==> src/rtl/game_flow_controller.sv <==
// game_flow_controller: dino game sequencer.
// Runs IDLE/PLAYING/CRASH_HOLD/GAME_OVER and paces obstacles from
// the frame tick. It keeps a 4-digit BCD score and a speed level.
// Ports:
//   clk, rst       clock, synchronous active-high reset
//   i_tick         frame tick pulse (60 Hz)
//   i_start        start/restart request pulse
//   i_crash        collision level
//   o_state        0 idle, 1 playing, 2 crash hold, 3 game over
//   o_obs_step     obstacle advance pulse
//   o_step_px      pixels per step (BASE_PX + level)
//   o_level        speed level
//   o_score        BCD score
//   o_game_over_pulse  pulse on entry to crash hold
//   o_freeze       high when not playing
//   o_hiscore      BCD best score
// Optional feature macro: HISCORE_EN (best-score tracking).
module game_flow_controller #(
  parameter int SCORE_DIV  = 6,
  parameter int BASE_PX    = 1,
  parameter int MAX_LEVEL  = 4,
  parameter int HOLD_TICKS = 30
) (
  input  logic        clk,
  input  logic        rst,
  input  logic        i_tick,
  input  logic        i_start,
  input  logic        i_crash,
  output logic [1:0]  o_state,
  output logic        o_obs_step,
  output logic [3:0]  o_step_px,
  output logic [2:0]  o_level,
  output logic [15:0] o_score,
  output logic        o_game_over_pulse,
  output logic        o_freeze,
  output logic [15:0] o_hiscore
);

  typedef enum logic [1:0] {
    IDLE       = 2'd0,
    PLAYING    = 2'd1,
    CRASH_HOLD = 2'd2,
    GAME_OVER  = 2'd3
  } state_t;

  localparam logic [5:0] DIV_LAST  = 6'(SCORE_DIV - 1);
  localparam logic [7:0] HOLD_LAST = 8'(HOLD_TICKS - 1);
  localparam logic [2:0] LVL_MAX   = 3'(MAX_LEVEL);
  localparam logic [3:0] PX_BASE   = 4'(BASE_PX);

  state_t      state, state_d;
  logic [5:0]  div, div_d;
  logic [7:0]  hold, hold_d;
  logic [15:0] score_d;
  logic [2:0]  level_d;
  logic        step_d;
  logic        gop_d;

  // BCD +1 with per-digit carry; 9999 saturates.
  function automatic logic [15:0] bcd_inc(
    input logic [15:0] v
  );
    logic [15:0] r;
    logic        c;
    r = v;
    c = 1'b1;
    if (v == 16'h9999) return v;
    for (int i = 0; i < 4; i++) begin
      if (c) begin
        if (r[4*i +: 4] == 4'd9) begin
          r[4*i +: 4] = 4'd0;
        end else begin
          r[4*i +: 4] = r[4*i +: 4] + 4'd1;
          c = 1'b0;
        end
      end
    end
    return r;
  endfunction

  // State and datapath registers.
  always_ff @(posedge clk) begin
    if (rst) begin
      state             <= IDLE;
      div               <= '0;
      hold              <= '0;
      o_score           <= '0;
      o_level           <= '0;
      o_step_px         <= PX_BASE;
      o_obs_step        <= 1'b0;
      o_game_over_pulse <= 1'b0;
      o_freeze          <= 1'b1;
    end else begin
      state             <= state_d;
      div               <= div_d;
      hold              <= hold_d;
      o_score           <= score_d;
      o_level           <= level_d;
      o_step_px         <= PX_BASE + {1'b0, level_d};
      o_obs_step        <= step_d;
      o_game_over_pulse <= gop_d;
      o_freeze          <= (state_d != PLAYING);
    end
  end

  // Next state.
  always_comb begin
    state_d = state;
    unique case (state)
      IDLE, GAME_OVER: begin
        if (i_start) state_d = PLAYING;
      end
      PLAYING: begin
        if (i_crash) state_d = CRASH_HOLD;
      end
      CRASH_HOLD: begin
        if (i_tick && hold == HOLD_LAST)
          state_d = GAME_OVER;
      end
    endcase
  end

  // Next values of the registered outputs and counters.
  always_comb begin
    div_d   = div;
    hold_d  = hold;
    score_d = o_score;
    level_d = o_level;
    step_d  = 1'b0;
    gop_d   = 1'b0;
    unique case (state)
      IDLE, GAME_OVER: begin
        if (i_start) begin
          div_d   = '0;
          hold_d  = '0;
          score_d = '0;
          level_d = '0;
        end
      end
      PLAYING: begin
        // Crash beats a coincident tick.
        if (i_crash) begin
          gop_d  = 1'b1;
          hold_d = '0;
        end else if (i_tick) begin
          step_d = 1'b1;
          if (div == DIV_LAST) begin
            div_d = '0;
            if (o_score != 16'h9999) begin
              score_d = bcd_inc(o_score);
              // Crossing a multiple of 100.
              if (o_score[7:0] == 8'h99 &&
                  o_level < LVL_MAX)
                level_d = o_level + 3'd1;
            end
          end else begin
            div_d = div + 6'd1;
          end
        end
      end
      CRASH_HOLD: begin
        if (i_tick) begin
          if (hold == HOLD_LAST) hold_d = '0;
          else hold_d = hold + 8'd1;
        end
      end
    endcase
  end

  assign o_state = state;

`ifdef HISCORE_EN
  logic [15:0] hiscore;

  // Valid BCD orders the same as plain binary,
  // so a 16-bit compare is a digit-wise compare.
  always_ff @(posedge clk) begin
    if (rst) begin
      hiscore <= '0;
    end else if (state == PLAYING && i_crash &&
                 o_score > hiscore) begin
      hiscore <= o_score;
    end
  end

  assign o_hiscore = hiscore;
`else
  assign o_hiscore = 16'h0000;
`endif

endmodule

==> config.mk <==
export PLATFORM = ihp-sg13g2
export DESIGN_NAME = game_flow_controller
export DESIGN_NICKNAME = d
export VERILOG_FILES = /design/src/rtl/game_flow_controller.sv
export SDC_FILE = /design/constraint.sdc
export NUM_CORES = 1
export LEC_CHECK = 0
export BUFFER_PORTS_ARGS = -buffer_cell sg13g2_buf_4
export CORE_MARGIN = 22
export CORE_UTILIZATION = 55
export DETAILED_ROUTE_END_ITERATION = 12
export HOLD_SLACK_MARGIN = 0.05
export PLACE_DENSITY = 0.8
export SYNTH_ARGS = -nofsm -noshare
export SYNTH_HDL_FRONTEND = slang
export SYNTH_SLANG_ARGS = --single-unit
export TNS_END_PERCENT = 10
==> constraint.sdc <==
create_clock -name clk -period 1.9 [get_ports clk]
set_input_delay 0.095 -clock clk [delete_from_list [all_inputs] [get_ports clk]]
set_output_delay 0.095 -clock clk [all_outputs]
set_load 0.05 [all_outputs]
-- Yosys cells after proc, flatten, opt, wreduce, memory -nomap -nowiden
Cells that the tools add are included.
- register bits: 42
- output and inout bits: 44
- logic and storage cells: 125
- mux-type cells: 66
- add/subtract/negate cells: 8
- bitwise logic cells: 1
- reduce and logical (&&, ||, !) cells: 13
- order comparisons: 1
- eq/ne operators: 24
- operators by type and width (cell ; number):
    2-to-1 mux 16 bit ; 6
    2-to-1 mux 8 bit ; 4
    case mux 16 bit (2 select lines) ; 1
    2-to-1 mux 1 bit ; 31
    2-to-1 mux 4 bit ; 7
    2-to-1 mux 6 bit ; 4
    case mux 8 bit (3 select lines) ; 1
    AND reduction 8 bit ; 3
    2-to-1 mux 3 bit ; 6
    adder 4 x 1 -> 4 bit (second input constant) ; 4
    == test 16 bit (second input constant) ; 1
    == test 4 bit (second input constant) ; 4
    inequality test 16 bit (second input constant) ; 1
    inequality test 2 bit (second input constant) ; 7
    inequality test 3 bit (second input constant) ; 4
    case mux 6 bit (2 select lines) ; 1
    adder 8 x 1 -> 8 bit (second input constant) ; 1
    == test 8 x 5 -> 1 bit (second input constant) ; 1
    == test 8 bit (second input constant) ; 1
    AND reduction 7 bit ; 1
    adder 6 x 1 -> 6 bit (second input constant) ; 1
    == test 6 x 3 -> 1 bit (second input constant) ; 1
    2-to-1 mux 2 bit ; 3
    case mux 2 bit (3 select lines) ; 1
    other kinds (15) ; 18

-- Longest topological paths before layout
Gate-level depths: netlist (run 1).
- depth after elaboration: 34
- gate-level depth with buffers: 9
- depth with buffers taken out: 6

-- Worst setup path after synthesis (run 1)
Ideal clock, no wire load.
- path type: flip-flop to flip-flop
- start point: register o_score[4]
- end point: register o_score[15]
- data required time: 1.783 ns
- period minus slack after synthesis: 1.370 ns
- path buffers: 0
- cell stages (with the launch flop): 7
- data arrival time: 1.253 ns
- setup time: 0.117 ns
- path slack: 0.530 ns
- cell sequence: dfrbpq_1 > nor2b_2 > nand4_1 > nor4_2 > nand4_1 > xnor2_1 > and2_1
- word-level cells in the longest chain between the ends: 18
- elaborated cells on any way between the ends: 28
- classes of those cells: 6 x eq/ne; 21 x mux; 1 x reduce/logical
- RTL lines (item ; RTL line ; RTL):
    from (decl) ; 33 ; output logic [15:0] o_score,
    from (signal assigned) ; 97 ; o_score <= score_d;
    == test 4 bit ; 70 ; if (r[4*i +: 4] == 4'd9) begin
    2-to-1 mux 1 bit ; 70 ;
    2-to-1 mux 1 bit ; 69 ; if (c) begin
    2-to-1 mux 1 bit ; 68 ; for (int i = 0; i < 4; i++) begin
    2-to-1 mux 1 bit ; 149 ; if (o_score != 16'h9999) begin
    2-to-1 mux 1 bit ; 147 ; if (div == DIV_LAST) begin
    2-to-1 mux 1 bit ; 145 ; end else if (i_tick) begin
    2-to-1 mux 1 bit ; 142 ; if (i_crash) begin
    (+2 left out) ; n/a ;
    2-to-1 mux 1 bit ; 68 ;
    2-to-1 mux 1 bit ; 149 ;
    2-to-1 mux 1 bit ; 147 ;
    2-to-1 mux 1 bit ; 145 ;
    2-to-1 mux 1 bit ; 142 ;
    2-to-1 mux 1 bit ; 131 ; unique case (state)
    inequality test 3 bit (no line) ; n/a ;
    AND reduction 8 bit (no line) * ; n/a ;
Mark *: on every way between the ends. The rest lies on a longest branch, timed or not. The select of a mux whose other input is x is not followed.
A chain may end at the register's enable or synchronous reset.

-- Final worst setup path (run 1)
- start point: input i_crash
- end point: register o_score[6]
- word-level cells in the longest chain between the ends: 2
- RTL lines (item ; RTL line ; RTL):
    from (decl) ; 28 ; input logic i_crash,
    inequality test 2 bit (no line) ; n/a ;
    AND reduction 8 bit (no line) ; n/a ;
No other way between the ends.

==> results.md, run 1 <==
* Number of buffers created by CTS at 9
* Via count at 2,087
* Post-synthesis mux area share at 2.441%
* Register bit total from synthesis at 42
* Detailed Place HPWL at 6447 um
* Hold EP: o_score[5]
* # resized after CTS at 0
* Vias in the first global route at 2,159
* Min cycle time layout at 1.474 ns
* Insertion delay to the later sink of the worst-skew pair at 0.22 ns
* Initial core utilization at 57.15%
* Pre-Repair DR Iteration Count at 4
* CTS sink count at 42
* Status: completed
* Pin count of the biggest net entering global routing at 9
* Final wirelength at 8180 um
* Leak pwr at 174.3 nW
* H-tree levels at 3
* Worst VDD drop at 4.078 mV
* Fin crit share at 77.58%
* Finished Core Util at 68.61%
* CP required at 2.00 ns
* Post-CTS setup buffer count at 0
* CP Class: in2reg
* Max frequency at 678.4 MHz
* Clock skew at 0.006743 ns
* CTS Hold Bufs at 1
* Cell Area, Synth at 4460 um^2
* Power per Cell Area at 326.0 nW/um^2
* RSZ-0062 raised after global routing: false
* Routability cong. at 0.5424
* Final ANT Viol Nets at 0
* Worst hold-check path type: in2reg
* Root buf cell: buf_4
* Post-synthesis simple-gate area fraction at 29.29%
* Reg2Reg Depth at 7
* Share of cells above drive strength 1 at 12.96%
* Clock tree buffer depth at 2
* Post-Synthesis Cells at 287
* Final hold violation count at 0
* Area delta synth->final at 20.06%
* # DRC at 0
* Slew HR at 85.17%
* Reg2reg setup slack at 0.43 ns
* Post-Route Setup TNS at 0 ns
* R2r endpoint: o_score[8]
* Reg2Reg Launch Point: o_score[4]
* Die width at 134.1 um
* Tot Pwr at 0.001746 W
* CP Capture Type: flop
* Final nets at 379
* Sequential area share after synthesis at 46.14%
* Slew @ Worst Pin at 0.3718 ns
* Crit-path max FO at 8
* Row count at 23
* Clock-pin slew on the worst setup and hold paths at 0.05 ns
* Global-route wire length before repair at 13,000 um
* Max-fanout violation count at 0
* Netlist cell types at 35
* YS warnings at 1
* DR iter-0 viols at 64
* Die Y at 134.1 um
* Worst Hold Depth at 4
* Compound-Gate Fraction of Synth Area at 9.762%
* Via density at 5.521
* Max cap viols at 0
* Wirelength per Cell at 21.64 um
* Largest family of logic cells by synthesized area: simple AND/OR/NAND/NOR gates
* CTS tree: built
* XOR/XNOR Fraction of Synth Area at 5.208%
* Final hold slack at 0.1302 ns
* Area of the die at 17,970 um^2
* Placeable Area at 7804 um^2
* Final Max Slew Viols at 0
* Initial antenna violation count at 0
* Syn avg cell area at 15.54 um^2
* Well Taps at 0
* Remaining global-route overflow at 0
* Startpoint types: input port
* Hold Crit Start: rst
* Gr usage total at 6.454%
* Ant diodes at 0
* Count of input and output buffers at 32
* CP arrival at 1.57 ns
* Setup violators final at 0
* Num ports at 49
==> cells in the mapped netlist <==
cell / instances / area share (%)
xnor2_1: 6 / 2.0
mux2_1: 6 / 2.4
nand2_2: 1 / 0.24
nand2_1: 26 / 4.2
or2_2: 1 / 0.24
and3_1: 4 / 1.1
nor2b_2: 3 / 0.85
or4_1: 4 / 1.3
nor4_2: 2 / 0.98
o21ai_1: 14 / 2.8
buf_4: 4 / 1.3
dfrbpq_1: 42 / 46
inv_1: 10 / 1.2
nor3_1: 8 / 1.6
buf_8: 2 / 1.1
or3_1: 4 / 1.1
nor2_2: 1 / 0.24
nand3_1: 21 / 4.3
a221oi_1: 3 / 0.98
a22oi_1: 3 / 0.73
buf_1: 20 / 3.3
xor2_1: 10 / 3.3
tiehi: 1 / 0.16
tielo: 1 / 0.16
or2_1: 4 / 0.81
a21oi_1: 20 / 4.1
nand4_1: 7 / 1.7
nor2_1: 29 / 4.7
nand2b_1: 8 / 1.6
a21o_1: 4 / 1.1
nor2b_1: 5 / 1.0
and4_1: 2 / 0.65
nand3b_1: 1 / 0.28
nor4_1: 4 / 0.98
and2_1: 6 / 1.2
==> cells by family after synthesis <==
family,count (synthesis)
AOI/OAI and AO/OA,44
muxes,6
buffers and inverters,36
DFF,42
xor gates and xnor gates,16
and+or+nand+nor,141
other,2
==> layout by cell type, fill, tap and decap left out, types with 6 or more instances in the layout <==
cell type	count
a21oi_1	20
and2_1	6
buf_1	13
buf_4	41
dfrbpq_1	42
inv_1	16
mux2_1	6
nand2_1	26
nand2b_1	8
nand3_1	21
nand4_1	7
nor2_1	29
nor3_1	8
o21ai_1	14
tiehi	42
tielo	16
xnor2_1	6
xor2_1	10
==> sequential cells by signal (all words and copies together), names as in the netlist <==
register	flops
div	6
hold	8
o_freeze	1
o_game_over_pulse	1
o_level	3
o_obs_step	1
o_score	16
o_state	2
o_step_px	4
==> power breakdown <==
group	total [W]	switching, W	internal [W]
registers	0.00120	0.00000405	0.00120
clock network	0.000391	0.000208	0.000184
logic	0.000153	0.000114	0.0000386
total	0.00175	0.000326	0.00142
==> metrics by stage <==
stage | instances | setup WS, ns | cell area [um^2]
finish | 378 | 0.4259 | 5354
global route | 378 | 0.3355 | 5354
CTS | 378 | 0.4627 | 5354
detailed placement | 362 | 0.4840 | 5175
global placement | 362 | 0.4985 | 5175
floorplan | 343 | 0.5298 | 4866
==> cell type report <==
class / instances / area [um^2]
fillers: 409 / 2449
multi-input cells: 207 / 2083
inverters: 10 / 54.43
repair buffers: 46 / 575.2
flip-flops and latches: 42 / 2058
clock buffers: 9 / 130.6
clock inverters: 6 / 32.66
tie cells: 58 / 420.9
==> how the worst max path moves through the flow <==
stage                       end  depth (start not counted)  slack (ns)       start
floorplan           o_score[15]                          6        0.53  o_score[4]
global placement     o_score[8]                          7        0.50  o_score[4]
detailed placement   o_score[8]                          8        0.48  o_state[0]
CTS                  o_score[8]                          8        0.46  o_state[0]
global route         o_score[8]                          8        0.34  o_state[0]
finish               o_score[6]                          9        0.43     i_crash
==> per-layer routing <==
layer	share of wire, %	vias to the layer above	global-route usage (%)	wire length [um]
Metal1	-	1125	-	-
Metal2	51	931	15.69	4165
Metal3	47	31	10.72	3861
Metal4	1.9	0	0	153
Metal5	0	-	0	0
==> critical path, stage by stage <==
cell and delay [ns]:
dlygate4sd3_1 0.38, buf_4 0.10, nor2b_1 0.14, a22oi_1 0.09, nand2b_1 0.17, nand3_1 0.17, buf_1 0.19, or3_1 0.17
a21oi_1 0.07
Power figures use the tool's default switching activity.
==> run 2, diff against run 1 <==
==> constraint.sdc (replaced) <==
create_clock -name clk -period 1.45 [get_ports clk]
set_input_delay 0.0725 -clock clk [delete_from_list [all_inputs] [get_ports clk]]
set_output_delay 0.0725 -clock clk [all_outputs]
set_load 0.05 [all_outputs]
==> results.md, run 2 (synthesized netlist as in run 1, its figures left out) <==
* Via count at 2,163
* CTS sink count at 42
* Sequential share of power at 68.8%
* Count of input and output buffers at 32
* Max cap viols at 0
* Detailed Place HPWL at 6651 um
* H-tree levels at 3
* Insertion delay to the later sink of the worst-skew pair at 0.22 ns
* RSZ-0062 raised after global routing: false
* Metal3 Wirelength at 3957 um
* Pin count of the biggest net entering global routing at 9
* Max reg flops at 16
* Leak pwr at 169.9 nW
* Clock skew at 0.005645 ns
* Num ports at 49
* Worst VDD drop at 3.530 mV
* Share of cells above drive strength 1 at 13.30%
* Final nets at 392
* # resized after CTS at 0
* Well Taps at 0
* Global-route wire length before repair at 13,380 um
* Fin crit share at 93.58%
* Psw at 0.0004252 W
* CP top delay family: simple AND/OR/NAND/NOR gates
* CP Class: reg2reg
* Number of buffers created by CTS at 9
* Delay of the slowest cell on the worst path at 0.24 ns
* CP arrival at 1.46 ns
* Gr usage total at 6.740%
* Metal4 track utilization from global routing at 0.05302%
* Clock power frac at 22.2%
* Comb pwr share at 9.0%
* WL Metal4 at 363 um
* Area delta synth->final at 22.50%
* Place WS at 0.04776 ns
* Setup violators final at 0
* Final ANT Viol Nets at 0
* Final hold violation count at 0
* Max-fanout violation count at 0
* Via density at 5.532
* Placeable Area at 7804 um^2
* Final wirelength at 8289 um
* Critical-path top delay cell: and4_1
* Worst hold-check path type: in2reg
* Final Max Slew Viols at 0
* Vias in the first global route at 2,211
* Ant diodes at 0
* CP Capture Type: flop
* Slew @ Worst Pin at 0.2271 ns
* CP required at 1.55 ns
* Startpoint types: flop
* Tot Pwr at 0.002291 W
* Post-Route Setup TNS at 0 ns
* Most frequent cells in the layout: dfrbpq_1, tiehi, buf_4
* Routability cong. at 0.5334
* GR Metal3 Demand/Resource at 11.49%
* Row count at 23
* Root buf cell: buf_4
* Crit-path max FO at 7
* Power per Cell Area at 419.4 nW/um^2
* Pre-Repair DR Iteration Count at 4
* CTS tree: built
* Most flops, register: o_score
* Remaining global-route overflow at 0
* Initial core utilization at 57.15%
* Die Y at 134.1 um
* Crit path buffers/inverters at 1
* Slew HR at 90.94%
* Wl on Metal2 at 3968 um
* Sw Share at 18.56%
* Area of the die at 17,970 um^2
* Internal at 0.001866 W
* Final worst setup slack at 0.09307 ns
* Clock tree buffer depth at 2
* Wirelength per Cell at 21.20 um
* Initial antenna violation count at 0
* Die width at 134.1 um
* Largest regs: o_score x16, hold x8, div x6
* Min cycle time layout at 1.357 ns
* # DRC at 0
* Status: completed
* Grt peak-use layer: Metal2
* Clock-pin slew on the worst setup and hold paths at 0.05 ns
* DR iter-0 viols at 91
* Max frequency at 737.0 MHz
* Worst path cell trace: nor2b_2 -> and4_1 -> and2_1 -> nor4_2 -> buf_2 -> or3_1 -> a21oi_1
* Metal2 Track Usage GR at 15.93%
-- run 2: cell count changes in the layout (fill, tap and decap cells not counted) --
cell           before  now
buf_1              13   22
buf_2               0    3
dlygate4sd3_1       1    2
-- run 2: worst reg2reg max path: stages, from the launching register on --
cell,delay (ns)
dfrbpq_1,0.22
nor2b_2,0.19
and4_1,0.24
and2_1,0.19
nor4_2,0.08
buf_2,0.10
or3_1,0.13
a21oi_1,0.08
-- run 2: power by group through the flow --
stage          clock, W  combinational, W  sequential [W]
2_1_floorplan         0          0.000153         0.00161
3_5_place_dp          0          0.000197         0.00160
5_1_grt        0.000565          0.000226         0.00158
3_3_place_gp          0          0.000196         0.00160
4_1_cts        0.000524          0.000201         0.00158
6_report       0.000508          0.000207         0.00158
-- run 2: path summary, 6_finish.rpt --
path,cells past startpoint,startpoint,endpoint,slack (ns)
setup / recovery,7,o_score[7],o_step_px[1],0.09
hold / removal,4,i_tick,o_obs_step,0.12
setup reg to reg,7,o_score[7],o_step_px[1],0.09
hold reg to reg,2,div[4],div[4],0.34
-- run 2: cell type report --
type | instances | area, um^2
fillers | 389 | 2341
multi-input cells | 207 | 2083
flip-flops and latches | 42 | 2058
repair buffers | 59 | 684.0
tie cells | 58 | 420.9
clock buffers | 9 | 130.6
inverters | 10 | 54.43
clock inverters | 6 | 32.66
-- run 2: through the flow --
step	instance area [um^2]	util (%)	cells	hold WS (ns)
after global routing	5463	70.01	391	0.1085
after CTS	5454	69.89	390	0.1127
after global placement	5258	67.38	373	0.2396
after floorplan	4866	-	343	0.1630
after detailed placement	5258	67.38	373	0.2383
final	5463	70.01	391	0.1233
-- run 2: timing repair --
action                                  4_1_cts  5_1_grt
setup buffers                                 0        1
endpoints found under the setup margin        0        6
hold endpoints to repair                      4        0
hold buffers                                  2        0
-- run 2: routing by layer --
metal   vias up  part of all wire (%)
Metal5        -                     0
Metal4        0                   4.4
Metal3       62                    48
Metal2      947                    48
Metal1     1154                     -
==> run 3, diff against run 2 <==
--- a/config.mk
+++ b/config.mk
@@ -7,10 +7,10 @@
 export LEC_CHECK = 0
 export BUFFER_PORTS_ARGS = -buffer_cell sg13g2_buf_4
 export CORE_MARGIN = 22
-export CORE_UTILIZATION = 55
+export CORE_UTILIZATION = 35
 export DETAILED_ROUTE_END_ITERATION = 12
 export HOLD_SLACK_MARGIN = 0.05
-export PLACE_DENSITY = 0.8
+export SKIP_LAST_GASP = 1
 export SYNTH_ARGS = -nofsm -noshare
 export SYNTH_HDL_FRONTEND = slang
 export SYNTH_SLANG_ARGS = --single-unit
==> results.md, run 3 (synthesized netlist as in run 1, its figures left out) <==
* Detailed Place HPWL at 6838 um
* Most flops, register: o_score
* Area of the die at 24,610 um^2
* Pre-Repair DR Iteration Count at 4
* Max frequency at 721.9 MHz
* Placed cell area at 5276 um^2
* Gr usage total at 5.108%
* Count of input and output buffers at 32
* Placeable Area at 12,370 um^2
* Die width at 156.9 um
* Slew HR at 90.52%
* Fin crit share at 95.54%
* Pin count of the biggest net entering global routing at 9
* Post-CTS setup buffer count at 0
* Initial core utilization at 36.07%
* CTS sink count at 42
* CTS tree: built
* Place WS at 0.1043 ns
* Initial antenna violation count at 0
* Leak pwr at 451.1 nW
* Final worst setup slack at 0.06470 ns
* Global-route wire length before repair at 13,820 um
* Most common cell after layout, fill and taps aside: buf_4
* Remaining global-route overflow at 0
* Via density at 5.455
* CP required at 1.56 ns
* Most frequent cells in the layout: buf_4, dfrbpq_1, tiehi
* Clock-pin slew on the worst setup and hold paths at 0.05 ns
* CP arrival at 1.50 ns
* Power per Cell Area at 419.9 nW/um^2
* Status: completed
* Well Taps at 0
* H-tree levels at 3
* Critical-path top delay cell: or4_1
* Worst path cell trace: nand2b_1 -> or4_1 -> or2_2 -> nor4_2 -> nand3b_1 -> a21oi_1
* WL Metal4 at 193 um
* Share of cells above drive strength 1 at 13.30%
* CP Class: reg2reg
* Final instance area at 5479 um^2
* Crit-path max FO at 7
* Max reg flops at 16
* Final wirelength at 8611 um
* Vias in the first global route at 2,191
* Max-fanout violation count at 0
* Die Y at 156.9 um
* Slew @ Worst Pin at 0.2376 ns
* Setup violators final at 0
* Worst VDD drop at 3.546 mV
* Wirelength per Cell at 22.02 um
* Number of buffers created by CTS at 9
* Insertion delay to the later sink of the worst-skew pair at 0.24 ns
* Clock skew at 0.006650 ns
* Routability cong. at 0.5112
* Ant diodes at 0
* Clock tree buffer depth at 2
* DR iter-0 viols at 110
* Num ports at 49
* Delay of the slowest cell on the worst path at 0.29 ns
* Worst hold-check path type: in2reg
* Worst Hold Depth at 4
* Max cap viols at 0
* Final ANT Viol Nets at 0
* Metal3 Wirelength at 4010 um
* Startpoint types: flop
* Min cycle time layout at 1.385 ns
* Via count at 2,133
* Root buf cell: buf_4
* Final hold violation count at 0
* CP Capture Type: flop
* # DRC at 0
* Reg2Reg Depth at 6
* Final nets at 392
* Final Max Slew Viols at 0
* RSZ-0062 raised after global routing: true
* Area delta synth->final at 22.86%
* Row count at 29
* Largest regs: o_score x16, hold x8, div x6
* Wl on Metal2 at 4407 um
==> run 3: cell count changes in the layout (fill, tap and decap cells not counted) <==
cell / change
buf_1: +1
buf_2: -3
buf_4: +2
nor3_1: -1
nor3_2: +1
==> run 3: layer usage <==
metal	track usage (%)	share of wire (%)
Metal2	13.00	51
Metal3	8.038	47
Metal4	0	2.2
Metal5	0	0
==> run 3: where the power goes <==
part / internal, W / switching (W)
Sequential: 0.00157 / 0.00000744
Combinational: 0.0000594 / 0.000150
Clock: 0.000240 / 0.000273
Total: 0.00187 / 0.000431
==> run 3: what timing repair did <==
| action | in CTS | in global routing |
|---|---|---|
| endpoints found under the hold margin | 6 | 0 |
| hold buffers | 2 | 0 |
| endpoints found under the setup margin | 0 | 5 |
| resized for setup | 0 | 1 |
==> run 3: worst paths after layout <==
| path | startpoint | to | slack (ns) |
|---|---|---|---|
| hold / removal | i_start | o_freeze | 0.12 |
| setup / recovery | div[0] | o_level[1] | 0.06 |
| hold reg to reg | o_score[11] | o_score[11] | 0.33 |
| setup reg to reg | div[0] | o_level[1] | 0.06 |
==> run 3: stage by stage <==
step	utilization (%)	power [W]	TNS [ns]	cells	hold slack (ns)
after detailed placement	42.67	0.001800	0	374	0.2376
final	44.31	0.002301	0	391	0.1226
after floorplan	-	0.001761	0	343	0.1630
after global routing	44.31	0.002382	-0.06366	391	0.1236
after global placement	42.67	0.001799	0	374	0.2338
after CTS	44.26	0.002313	0	391	0.1106
==> run 3: worst max-delay path: cells and delay by family, from the launching register on <==
family,cells,cell delay (ns)
AO/OA/AOI/OAI,1,0.09
AND/OR/NAND/NOR,5,0.94
flip-flops,1,0.23
==> run 3: cell type report <==
| type | count | area (um^2) |
|---|---|---|
| Clock buffer | 9 | 130.6 |
| Tie cell | 58 | 420.9 |
| Multi-Input combinational cell | 207 | 2090 |
| Timing Repair Buffer | 59 | 693.1 |
| Inverter | 10 | 54.43 |
| Sequential cell | 42 | 2058 |
| Clock inverter | 6 | 32.66 |
| Fill cell | 765 | 6886 |
